===== config.mk =====
export PLATFORM = asap7
export DESIGN_NAME = mem_arbiter_flat
export DESIGN_NICKNAME = d
export VERILOG_FILES = /design/src/rtl/mem_arbiter_pkg.sv /design/src/rtl/mem_arbiter_if.sv /design/src/rtl/mem_arbiter_rr_priority_picker.sv /design/src/rtl/mem_arbiter.sv /design/src/flat_wrapper.sv
export SDC_FILE = /design/constraint.sdc
export NUM_CORES = 1
export LEC_CHECK = 0
export ABC_CLOCK_PERIOD_IN_PS = 385
export BUFFER_PORTS_ARGS = -buffer_cell BUFx4_ASAP7_75t_R
export CAP_MARGIN = 20
export CORE_AREA = 1 1 9.5 9.7
export CORNER = TC
export DETAILED_ROUTE_END_ITERATION = 8
export DIE_AREA = 0 0 10.5 10.7
export GPL_ROUTABILITY_DRIVEN = 0
export PLACE_DENSITY = 0.8
export SYNTH_ARGS = -nofsm -noshare
export SYNTH_HDL_FRONTEND = slang
export SYNTH_SLANG_ARGS = --single-unit
export TNS_END_PERCENT = 5

===== constraint.sdc =====
# times in ps, capacitances in fF
create_clock -name clk -period 385 [get_ports clk]
set_clock_uncertainty 15 [all_clocks]
set_input_delay 57.75 -clock clk [delete_from_list [all_inputs] [get_ports clk]]
set_output_delay 57.75 -clock clk [all_outputs]
set_load 5 [all_outputs]

===== src/rtl/mem_arbiter_pkg.sv =====
// Shared definitions for the data-memory arbiter: the FSM state encoding,
// default sizes, and the core-index width.
package mem_arbiter_pkg;

  typedef enum logic [1:0] {
    IDLE    = 2'b00,
    ISSUE   = 2'b01,
    RESPOND = 2'b10,
    RELEASE = 2'b11
  } arb_state_e;

  localparam int MA_NUM_CORES = 4;
  localparam int MA_ADDR_BITS = 8;
  localparam int MA_DATA_BITS = 8;

  // Bits needed to name one of n cores.
  // The floor of 1 keeps the index a legal vector for degenerate sizes.
  function automatic int idx_width(input int n);
    return (n > 1) ? $clog2(n) : 1;
  endfunction

  localparam int MA_IDX_W = idx_width(MA_NUM_CORES);

endpackage


===== src/rtl/mem_arbiter_if.sv =====
// Bundle of the per-core request/response lines and the memory-side port.
// The slave modport is the arbiter; the master modport is the core/memory side.
interface mem_arbiter_if #(
  parameter int NUM_CORES = 4,
  parameter int ADDR_BITS = 8,
  parameter int DATA_BITS = 8
);
  logic [NUM_CORES-1:0]           req_valid;
  logic [NUM_CORES-1:0]           req_we;
  logic [NUM_CORES*ADDR_BITS-1:0] req_addr;
  logic [NUM_CORES*DATA_BITS-1:0] req_wdata;
  logic [NUM_CORES-1:0]           rsp_valid;
  logic [DATA_BITS-1:0]           rsp_rdata;
  logic                           mem_valid;
  logic                           mem_we;
  logic [ADDR_BITS-1:0]           mem_addr;
  logic [DATA_BITS-1:0]           mem_wdata;
  logic                           mem_ready;
  logic [DATA_BITS-1:0]           mem_rdata;
  logic                           busy;

  modport slave (
    input  req_valid, req_we, req_addr, req_wdata, mem_ready, mem_rdata,
    output rsp_valid, rsp_rdata, mem_valid, mem_we, mem_addr, mem_wdata, busy
  );

  modport master (
    output req_valid, req_we, req_addr, req_wdata, mem_ready, mem_rdata,
    input  rsp_valid, rsp_rdata, mem_valid, mem_we, mem_addr, mem_wdata, busy
  );
endinterface


===== src/rtl/mem_arbiter_rr_priority_picker.sv =====
// Round-robin priority picker: returns the first set request bit found when
// scanning ptr, ptr+1, ... modulo N. Purely combinational.
module rr_priority_picker
  import mem_arbiter_pkg::*;
#(
  parameter int N     = MA_NUM_CORES,
  parameter int IDX_W = idx_width(N)
) (
  input  logic [N-1:0]     req_i,
  input  logic [IDX_W-1:0] ptr_i,
  output logic             found_o,
  output logic [IDX_W-1:0] grant_o
);

  int               cand;
  logic [IDX_W-1:0] cand_idx;

  // Scan from the farthest offset back to ptr so the nearest hit is written last.
  always_comb begin
    // NOTE: every output of this block gets a default first, so no path leaves
    // a value unassigned and no latch is inferred.
    found_o  = 1'b0;
    grant_o  = '0;
    cand     = 0;
    cand_idx = '0;
    for (int k = N - 1; k >= 0; k--) begin
      cand     = (int'(ptr_i) + k) % N;
      cand_idx = IDX_W'(cand);
      if (req_i[cand_idx]) begin
        found_o = 1'b1;
        grant_o = cand_idx;
      end
    end
  end

endmodule


===== src/rtl/mem_arbiter.sv =====
// Round-robin arbiter sharing one data-memory port among NUM_CORES compute
// units. One transaction at a time: grant, issue to memory, pulse the
// response to the granted core, then wait for that core to drop its request.
module mem_arbiter
  import mem_arbiter_pkg::*;
#(
  parameter int NUM_CORES = MA_NUM_CORES,
  parameter int ADDR_BITS = MA_ADDR_BITS,
  parameter int DATA_BITS = MA_DATA_BITS
) (
  input  logic           clk,
  input  logic           reset,
  mem_arbiter_if.slave   bus
);

  localparam int IDX_W = idx_width(NUM_CORES);

  arb_state_e           state_q,     state_d;
  logic [IDX_W-1:0]     rr_ptr_q,    rr_ptr_d;
  logic [IDX_W-1:0]     grant_q,     grant_d;
  logic [NUM_CORES-1:0] rsp_valid_q, rsp_valid_d;
  logic [DATA_BITS-1:0] rsp_rdata_q, rsp_rdata_d;
  logic                 mem_valid_q, mem_valid_d;
  logic                 mem_we_q,    mem_we_d;
  logic [ADDR_BITS-1:0] mem_addr_q,  mem_addr_d;
  logic [DATA_BITS-1:0] mem_wdata_q, mem_wdata_d;
  logic                 busy_q,      busy_d;

  logic                 pick_found;
  logic [IDX_W-1:0]     pick_idx;

  rr_priority_picker #(
    .N     (NUM_CORES),
    .IDX_W (IDX_W)
  ) u_picker (
    .req_i   (bus.req_valid),
    .ptr_i   (rr_ptr_q),
    .found_o (pick_found),
    .grant_o (pick_idx)
  );

  // State and output registers; reset aborts any transaction in flight.
  always_ff @(posedge clk or negedge reset) begin
    if (!reset) begin
      state_q     <= IDLE;
      rr_ptr_q    <= '0;
      grant_q     <= '0;
      rsp_valid_q <= '0;
      rsp_rdata_q <= '0;
      mem_valid_q <= 1'b0;
      mem_we_q    <= 1'b0;
      mem_addr_q  <= '0;
      mem_wdata_q <= '0;
      busy_q      <= 1'b0;
    end else begin
      // NOTE: non-blocking assignments so every register samples the
      // pre-edge values, independent of statement order.
      state_q     <= state_d;
      rr_ptr_q    <= rr_ptr_d;
      grant_q     <= grant_d;
      rsp_valid_q <= rsp_valid_d;
      rsp_rdata_q <= rsp_rdata_d;
      mem_valid_q <= mem_valid_d;
      mem_we_q    <= mem_we_d;
      mem_addr_q  <= mem_addr_d;
      mem_wdata_q <= mem_wdata_d;
      busy_q      <= busy_d;
    end
  end

  // Next-state and next-output logic; everything holds unless a state acts.
  always_comb begin
    state_d     = state_q;
    rr_ptr_d    = rr_ptr_q;
    grant_d     = grant_q;
    rsp_valid_d = rsp_valid_q;
    rsp_rdata_d = rsp_rdata_q;
    mem_valid_d = mem_valid_q;
    mem_we_d    = mem_we_q;
    mem_addr_d  = mem_addr_q;
    mem_wdata_d = mem_wdata_q;

    unique case (state_q)
      IDLE: begin
        if (pick_found) begin
          grant_d     = pick_idx;
          mem_we_d    = bus.req_we[pick_idx];
          mem_addr_d  = bus.req_addr[pick_idx*ADDR_BITS +: ADDR_BITS];
          mem_wdata_d = bus.req_wdata[pick_idx*DATA_BITS +: DATA_BITS];
          mem_valid_d = 1'b1;
          state_d     = ISSUE;
        end
      end
      ISSUE: begin
        if (bus.mem_ready) begin
          mem_valid_d          = 1'b0;
          rsp_valid_d          = '0;
          rsp_valid_d[grant_q] = 1'b1;
          if (!mem_we_q) rsp_rdata_d = bus.mem_rdata;
          state_d              = RESPOND;
        end
      end
      RESPOND: begin
        rsp_valid_d = '0;
        rr_ptr_d    = (grant_q == IDX_W'(NUM_CORES - 1)) ? '0 : grant_q + IDX_W'(1);
        state_d     = RELEASE;
      end
      RELEASE: begin
        // Hold here until the serviced core lets go, so its stale request
        // cannot win a second grant.
        if (!bus.req_valid[grant_q]) state_d = IDLE;
      end
      default: state_d = IDLE;
    endcase

    busy_d = (state_d != IDLE);
  end

  assign bus.rsp_valid = rsp_valid_q;
  assign bus.rsp_rdata = rsp_rdata_q;
  assign bus.mem_valid = mem_valid_q;
  assign bus.mem_we    = mem_we_q;
  assign bus.mem_addr  = mem_addr_q;
  assign bus.mem_wdata = mem_wdata_q;
  assign bus.busy      = busy_q;

endmodule

===== src/flat_wrapper.sv =====
// flat-port wrapper written by rule: the top's interface ports become plain ports
module mem_arbiter_flat import mem_arbiter_pkg::*;
#(
  parameter int NUM_CORES = MA_NUM_CORES,
  parameter int ADDR_BITS = MA_ADDR_BITS,
  parameter int DATA_BITS = MA_DATA_BITS
)
  (clk, reset, bus_req_valid, bus_req_we, bus_req_addr, bus_req_wdata, bus_mem_ready, bus_mem_rdata, bus_rsp_valid, bus_rsp_rdata, bus_mem_valid, bus_mem_we, bus_mem_addr, bus_mem_wdata, bus_busy);
  mem_arbiter_if #(.NUM_CORES(NUM_CORES), .ADDR_BITS(ADDR_BITS), .DATA_BITS(DATA_BITS)) bus_i ();
  input  logic clk;
  input  logic reset;
  input wire logic [$bits(bus_i.req_valid)-1:0] bus_req_valid;
  input wire logic [$bits(bus_i.req_we)-1:0] bus_req_we;
  input wire logic [$bits(bus_i.req_addr)-1:0] bus_req_addr;
  input wire logic [$bits(bus_i.req_wdata)-1:0] bus_req_wdata;
  input wire logic [$bits(bus_i.mem_ready)-1:0] bus_mem_ready;
  input wire logic [$bits(bus_i.mem_rdata)-1:0] bus_mem_rdata;
  output wire logic [$bits(bus_i.rsp_valid)-1:0] bus_rsp_valid;
  output wire logic [$bits(bus_i.rsp_rdata)-1:0] bus_rsp_rdata;
  output wire logic [$bits(bus_i.mem_valid)-1:0] bus_mem_valid;
  output wire logic [$bits(bus_i.mem_we)-1:0] bus_mem_we;
  output wire logic [$bits(bus_i.mem_addr)-1:0] bus_mem_addr;
  output wire logic [$bits(bus_i.mem_wdata)-1:0] bus_mem_wdata;
  output wire logic [$bits(bus_i.busy)-1:0] bus_busy;
  assign bus_i.req_valid = bus_req_valid;
  assign bus_i.req_we = bus_req_we;
  assign bus_i.req_addr = bus_req_addr;
  assign bus_i.req_wdata = bus_req_wdata;
  assign bus_i.mem_ready = bus_mem_ready;
  assign bus_i.mem_rdata = bus_mem_rdata;
  assign bus_rsp_valid = bus_i.rsp_valid;
  assign bus_rsp_rdata = bus_i.rsp_rdata;
  assign bus_mem_valid = bus_i.mem_valid;
  assign bus_mem_we = bus_i.mem_we;
  assign bus_mem_addr = bus_i.mem_addr;
  assign bus_mem_wdata = bus_i.mem_wdata;
  assign bus_busy = bus_i.busy;
  mem_arbiter #(.NUM_CORES(NUM_CORES), .ADDR_BITS(ADDR_BITS), .DATA_BITS(DATA_BITS)) u_core (.clk(clk), .reset(reset), .bus(bus_i));
endmodule

==> results.md, run 1 <==
- Num CTS Buffers: 5
- Hold Violations, Final: 0
- Antenna Cells: 0
- Tmin final: 320 ps
- Chip height: 10.7 µm
- Post-Synthesis Cells: 250
- Seq/Total Area, Yosys: 0.407
- Synth warn: 1
- Vias in the first global route: 2925
- Post-DRT Antenna Nets: 0
- CTS clk-pin slew, worst paths: 36 ps
- Worst hold start: bus_mem_rdata[3]
- Slew Viols, Final: 0
- Worst Path Arrival: 352 ps
- Worst-Skew Late Latency: 53 ps
- TritonCTS Sinks: 37
- I/O Buffers: 113
- Startpoint types: register
- Placed cell count: 444
- Die X: 10.5 µm
- Beginning of the worst register-to-register path: u_core.state_q[1]
- Yosys top cell area share: 0.407
- RSZ-0062 raised after global routing: no
- H-tree depth: 2
- Worst IR drop on VDD: 3.40 mV
- Global route total overflow: 0
- TritonRoute pass-1 iters: 4
- Synthesized area: 34.5 µm²
- Synthesized area per cell: 0.138 µm²
- Status: finished, final reports clean
- Largest family of logic cells by synthesized area: compound AO/OA/AOI/OAI gates
- PD cells: 16300 mW/mm²
- CP max-delay cell: DFFASRHQNx1
- Most common cell after layout, fill and taps aside: BUFx4
- Worst min path class: in -> reg
- Most frequent CP cell: NOR2x1
- R2R setup slack: 65 ps
- Largest net degree at the start of global routing: 38
- DRC: 0
- Main area contributors after synthesis: DFFASRHQNx1 (41%), OA211x2 (13%), AO21x1 (12%)
- WHS Endpoint: u_core.bus.rsp_rdata[3]
- Max FO, Critical Path: 16
- Critical Path, Cell by Cell: INVx1 > OR3x1 > NOR2x1 > NOR2x1 > AO21x1
- Compound-gate portion of the synthesized area: 0.392
- CP Class: reg -> reg
- FF-to-FF path depth: 5
- Post-DP HPWL: 644 µm
- Final non-filler cell total: 453
- Initial Utilization: 0.489
- Highest-count cells in the layout ignoring fill and taps: BUFx4 (113), AO21x1 (47), INVx1 (39)
- Fraction of layout cells with a size suffix above 1: 0.501
- Delay-heaviest family, CP: simple AND/OR/NAND/NOR gates
- Worst EP required: 418 ps
- Worst-Margin Slew: 137 ps
- Total negative slack: 0 ps
- Global Route Usage Sum: 0.0916
- Post-synthesis adder-cell area fraction: 0
- Dominant cell type by area after synthesis: DFFASRHQNx1
- Vias: 3030
- Crit end category: register
- Vias per inst: 6.69
- Post-synthesis xor/xnor area fraction: 0.00465
- First-pass GRT wire length: 1.33 mm
- Reg-to-reg endpoint: u_core.bus.rsp_rdata[0]
- Drt first-iter violations: 86
- Root buffer cell: BUFx2
- Std cell rows: 31
- IO Pins: 114
- Wirelength per Cell: 1.79 µm
- Clock Tree Buf Depth: 2
- Worst Path Buf+Inv: 1
- Area growth from synthesis to layout: 41.0%
- Tcrit/Tclk final: 0.831
- Area share of and/or/nand/nor cells after synthesis: 0.0845
- Seq cells post-synth: 37
- Die area: 112 µm²
- P_leak: 36.5 nW
- CTS tree: done
- Final setup viols: 0
- MaxCap Viol Count: 0
- Final Routed Wirelength: 810 µm
- Hold Path Depth: 2
- PostCTS Resize Cnt: 0
- Yosys cell types: 28
- Final nets: 473
- Critical Path Max Stage Delay: 98 ps
- Core ar.: 70.5 µm²
- Worst slew margin: 0.573
- Max Clk Rate: 3130 MHz
power by group:
group	switching, mW	internal, mW	leakage [nW]
Clock	0.0371	0.0255	0.725
Sequential	0.0369	0.186	6.29
Combinational	0.255	0.253	29.5
registers in the layout (all words and copies together) (netlist names), 2 cells and up:
register / flops
u_core.bus.mem_addr: 8
u_core.bus.mem_wdata: 8
u_core.bus.rsp_rdata: 8
u_core.bus.rsp_valid: 4
u_core.grant_q: 2
u_core.rr_ptr_q: 2
u_core.state_q: 2
worst max path at each step:
stage	depth (start not counted)	slack [ps]	from	to
after floorplan	7	91	u_core.rr_ptr_q[0]	u_core.bus.mem_wdata[3]
after global placement	4	81	u_core.state_q[1]	u_core.bus.rsp_rdata[7]
after detailed placement	5	77	u_core.state_q[1]	u_core.bus.rsp_rdata[0]
after CTS	5	71	u_core.state_q[1]	u_core.bus.rsp_rdata[0]
after global routing	5	57	u_core.state_q[1]	u_core.bus.rsp_rdata[0]
final	5	65	u_core.state_q[1]	u_core.bus.rsp_rdata[0]
stage by stage:
stage | cell area (µm²) | hold WS, ps | setup WS (ps) | utilization | power [mW]
detailed placement | 47.9 | 56.0 | 77.0 | 0.679 | 0.736
CTS | 48.6 | 11.0 | 70.9 | 0.690 | 0.796
global route | 48.6 | 7.38 | 57.3 | 0.690 | 0.822
finish | 48.6 | 11.2 | 65.2 | 0.690 | 0.794
global placement | 47.9 | 55.5 | 80.9 | 0.679 | 0.731
floorplan | 36.1 | 21.6 | 91.2 | - | 0.623
Yosys cell counts:
| cell type | n |
|---|---|
| AND2x2 | 2 |
| AND2x4 | 1 |
| AND3x1 | 1 |
| AND3x2 | 1 |
| AO21x1 | 47 |
| AO222x2 | 15 |
| AO22x1 | 4 |
| AO32x1 | 4 |
| AOI21x1 | 2 |
| AOI221x1 | 1 |
| BUFx2 | 9 |
| BUFx3 | 9 |
| BUFx4f | 2 |
| BUFx6f | 3 |
| DFFASRHQNx1 | 37 |
| INVx1 | 39 |
| NAND2x1 | 6 |
| NAND3x1 | 1 |
| NOR2x1 | 11 |
| NOR2x2 | 1 |
| OA211x2 | 37 |
| OA21x2 | 4 |
| OA222x2 | 3 |
| OAI21x1 | 1 |
| OR2x2 | 3 |
| OR3x1 | 4 |
| TIEHIx1 | 1 |
| XOR2x2 | 1 |
cell families (layout without fill, tap and decap cells):
logic type / count (synthesis) / count (layout)
other: 1 / 37
DFF: 37 / 37
AOI/OAI and AO/OA: 118 / 118
buffers and inverters: 62 / 167
and+or+nand+nor: 31 / 31
xor gates and xnor gates: 1 / 1
final cells by class:
cell class,count,area [µm²]
clock buffers,7,0.612
multi-input cells,150,16.6
fillers,376,21.9
flip-flops and latches,37,14.0
clock inverters,1,0.0729
inverters,39,1.71
well taps,62,1.81
tie cells,37,1.62
repair buffers,120,12.2
metal layers:
metal	wire length (µm)	vias to the layer above	GRT usage
M1	-	1159	-
M2	275	1602	0.189
M3	363	218	0.165
M4	131	51	0.0646
M5	38	0	0.0356
M6	0	0	0
M7	0	-	0
worst reg2reg max path: cells and delay by family, from the launching register on:
kind | cells | stage delay [ps]
and+or+nand+nor | 3 | 136
AOI/OAI and AO/OA | 1 | 28
DFF | 1 | 98
buffers and inverters | 1 | 38
what timing repair did:
action | 4_1_cts | 5_1_grt
setup endpoints to repair | 0 | 0
setup buffers | 0 | 0
endpoints found under the hold margin | 1 | 0
hold buffers | 1 | 0
Note: power is estimated with default switching activity, not from simulation.
==> inputs of run 2 (changes only) <==
ABC_AREA = 1   (was unset)
ABC_CLOCK_PERIOD_IN_PS = 320   (was 385)
CORE_AREA = 1 1 10.1 10.3   (was 1 1 9.5 9.7)
DIE_AREA = 0 0 11.1 11.3   (was 0 0 10.5 10.7)
PLACE_DENSITY = 0.81   (was 0.8)
clock period = 320 ps   (was 385 ps; I/O delays follow)
==> run 2 against run 1 <==
Against the previous run: the run now ends with negative setup slack unresolved; sequential share of layout area is 4.9 points lower; sequential power is 27% higher; core utilization is 1.3 points higher; die area is 12% higher; register-to-register slack worse by 77 ps; largest power group unchanged; global-route usage is 0.16 points higher; cell count is 30% higher; synthesized area is 20% higher; clock power is 18% higher; worst setup slack worse by 77 ps; synthesized cell count is 39% higher; first-iteration DRC count is 31% higher.
==> results.md, run 2 <==
- GR peak layer: M3
- Startpoint types: register
- Std cell rows: 34 (+9.7%)
- Vias: 3418 (+13%)
- Yosys top cell area share: 0.340 (-0.0670)
- Crit end category: register
- TritonRoute pass-1 iters: 4 (unchanged)
- CTS tree: done
- Post-DP HPWL: 751 µm (+17%)
- Status: finished, violations left
- Root buffer cell: BUFx2
- PD cells: 24600 mW/mm² (+51%)
- Slew Viols, Final: 0 (unchanged)
- Core ar.: 83.3 µm² (+18%)
- Critical Path, Cell by Cell: BUFx6f > INVx8 > AND2x4 > OAI21x1 > NAND2x1 > AOI21x1 > NOR2x2 > NOR2x2 > BUFx6f > AO21x1 > OAI21x1
- Global route total overflow: 0 (unchanged)
- Final nets: 605 (+28%)
- Post-Synthesis Cells: 347 (+39%)
- Tcrit/Tclk final: 1.04 (+0.206)
- Num CTS Buffers: 5 (unchanged)
- Worst IR drop on VDD: 8.63 mV (+150%)
- Critical Path Max Stage Delay: 67 ps (-31 ps)
- Largest net degree at the start of global routing: 38 (unchanged)
- Dominant cell type by area after synthesis: DFFASRHQNx1
- Most common cell after layout, fill and taps aside: BUFx4
- Final Routed Wirelength: 915 µm (+13%)
- CTS clk-pin slew, worst paths: 40 ps (+4 ps)
- Antenna Cells: 0 (unchanged)
- Area growth from synthesis to layout: 41.6%
- H-tree depth: 2 (unchanged)
- FF-to-FF path depth: 11 (+6)
- Seq/Total Area, Yosys: 0.340 (-0.0670)
- Die X: 11.1 µm (+5.7%)
- Die area: 125 µm² (+12%)
- Hold Violations, Final: 0 (unchanged)
- Postcts setup bufs: 0 (unchanged)
- Pre-CTS WS: -5.28 ps (-82.3 ps)
- Seq cells post-synth: 37 (unchanged)
- Max Clk Rate: 3010 MHz (-3.6%)
- Worst-Margin Slew: 108 ps (-29.1 ps)
- Initial Utilization: 0.496 (+0.00673)
- P_leak: 43.7 nW (+20%)
- CP Class: reg -> reg
- Tmin final: 332 ps (+12.0 ps)
- Main area contributors after synthesis: DFFASRHQNx1 (34%), AOI21x1 (11%), NOR2x1 (8.9%)
- CP max-delay cell: DFFASRHQNx1
- Total negative slack: -158 ps (-158 ps)
- IO Pins: 114 (unchanged)
- Worst-Skew Late Latency: 55 ps (+2 ps)
- Worst slew margin: 0.664 (+0.0909)
- Max FO, Critical Path: 15 (-1)
- Grt M2 use: 0.187 (-0.00143)
- Multi-input gate area: 21.4 µm² (+29%)
- Clock Tree Buf Depth: 2 (unchanged)
- Drt first-iter violations: 113 (+31%)
- Failing checks: negative setup slack
- Global Route Usage Sum: 0.0932 (+0.00162)
- Vias per inst: 5.78 (-14%)
- DRC: 0 (unchanged)
- Total area of sequential cells: 14.0 µm² (unchanged)
- Most common cell in the netlist: INVx1
- Worst Path Arrival: 356 ps (+3 ps)
- Fraction of layout cells with a size suffix above 1: 0.361 (-0.140)
- First-pass GRT wire length: 1.52 mm (+14%)
- Final WS setup: -11.8 ps (-77.0 ps)
- GR Util M4: 0.0426 (-0.0219)
- Wirelength per Cell: 1.55 µm (-13%)
- Worst min path class: in -> async
- I/O Buffers: 113 (unchanged)
- Vias in the first global route: 3548 (+21%)
- Chip height: 11.3 µm (+5.6%)
- Main synth FF type: DFFASRHQNx1
- Post-DRT Antenna Nets: 0 (unchanged)
- Yosys cell types: 30 (+7.1%)
- TritonCTS Sinks: 37 (unchanged)
- Ys async rst share: 1.00 (unchanged)
- Synth cell count leaders: INVx1 (83), NOR2x1 (42), AOI21x1 (39)
- MaxCap Viol Count: 0 (unchanged)
- Synthesized area: 41.3 µm² (+20%)
- Fillers: 473 (+26%)
- Worst EP required: 344 ps (-74 ps)
- Synth warn: 1 (unchanged)
- Highest-count cells in the layout ignoring fill and taps: BUFx4 (113), INVx1 (82), NOR2x1 (42), AOI21x1 (39)
- RSZ-0062 raised after global routing: yes
- M3 Use GR: 0.198 (+0.0327)
- Final setup viols: 17 (+17)
- Synthesized area per cell: 0.119 µm² (-14%)
run 2: area by class of cell:
| cell class | instances | area share |
|---|---|---|
| multi-input combinational | 207 | 0.365 |
| timing repair buffer | 149 | 0.257 |
| sequential | 37 | 0.240 |
| inverter | 85 | 0.0658 |
| tap | 68 | 0.0339 |
| tie | 37 | 0.0277 |
| clock buffer | 5 | 0.00623 |
| clock inverter | 3 | 0.00449 |
run 2: worst paths after layout:
| path | slack, ps | endpoint | start |
|---|---|---|---|
| max in group asynchronous | 258 | u_core.bus.mem_addr[3] | reset |
| min reg2reg | 44 | u_core.bus.mem_valid | u_core.bus.mem_valid |
| min | 1 | u_core.bus.busy | reset |
| max | -12 | u_core.bus.mem_addr[5] | u_core.rr_ptr_q[0] |
| min in group clk | 11 | u_core.bus.mem_addr[1] | bus_req_addr[9] |
| max reg2reg | -12 | u_core.bus.mem_addr[5] | u_core.rr_ptr_q[0] |
run 2: cells by family after synthesis:
| kind of cell | share of synthesized area |
|---|---|
| other cells | 0.00106 |
| simple gates | 0.264 |
| xor+xnor | 0.00847 |
| buf+inv | 0.145 |
| compound gates | 0.241 |
| flops | 0.340 |
run 2: repair_timing:
item	4_1_cts	5_1_grt
hold buffers	12	0
gates resized for setup	3	1
endpoints found under the setup margin	17	18
gates cloned	1	0
endpoints found under the hold margin	48	0
pin swaps	4	4
run 2: critical path, delay by kind of cell, from the launching register on:
kind	cells	cell delay, ps
simple gates	4	80
buf+inv	3	70
flops	1	67
compound gates	4	75
run 2: layer usage:
| layer | wire, µm | vias to the layer above |
|---|---|---|
| M1 | - | 1378 |
| M2 | 305 | 1751 |
| M3 | 450 | 232 |
| M4 | 110 | 57 |
| M5 | 48 | 0 |
| M6 | 0 | 0 |
| M7 | 0 | - |
run 2: through the flow:
step / hold WS, ps / util / cell area (µm²) / power, mW / std cells
global route: 2.31 / 0.702 / 58.5 / 1.50 / 591
floorplan: 11.8 / - / 42.9 / 1.15 / 383
global placement: 42.9 / 0.682 / 56.8 / 1.35 / 570
detailed placement: 45.9 / 0.682 / 56.8 / 1.36 / 570
finish: 1.47 / 0.702 / 58.5 / 1.44 / 591
CTS: 2.64 / 0.702 / 58.5 / 1.45 / 591
run 2: power by group:
group	total, mW	internal (mW)	switching [mW]
sequential	0.284	0.232	0.0512
combinational	1.08	0.459	0.624
clock	0.0740	0.0209	0.0531
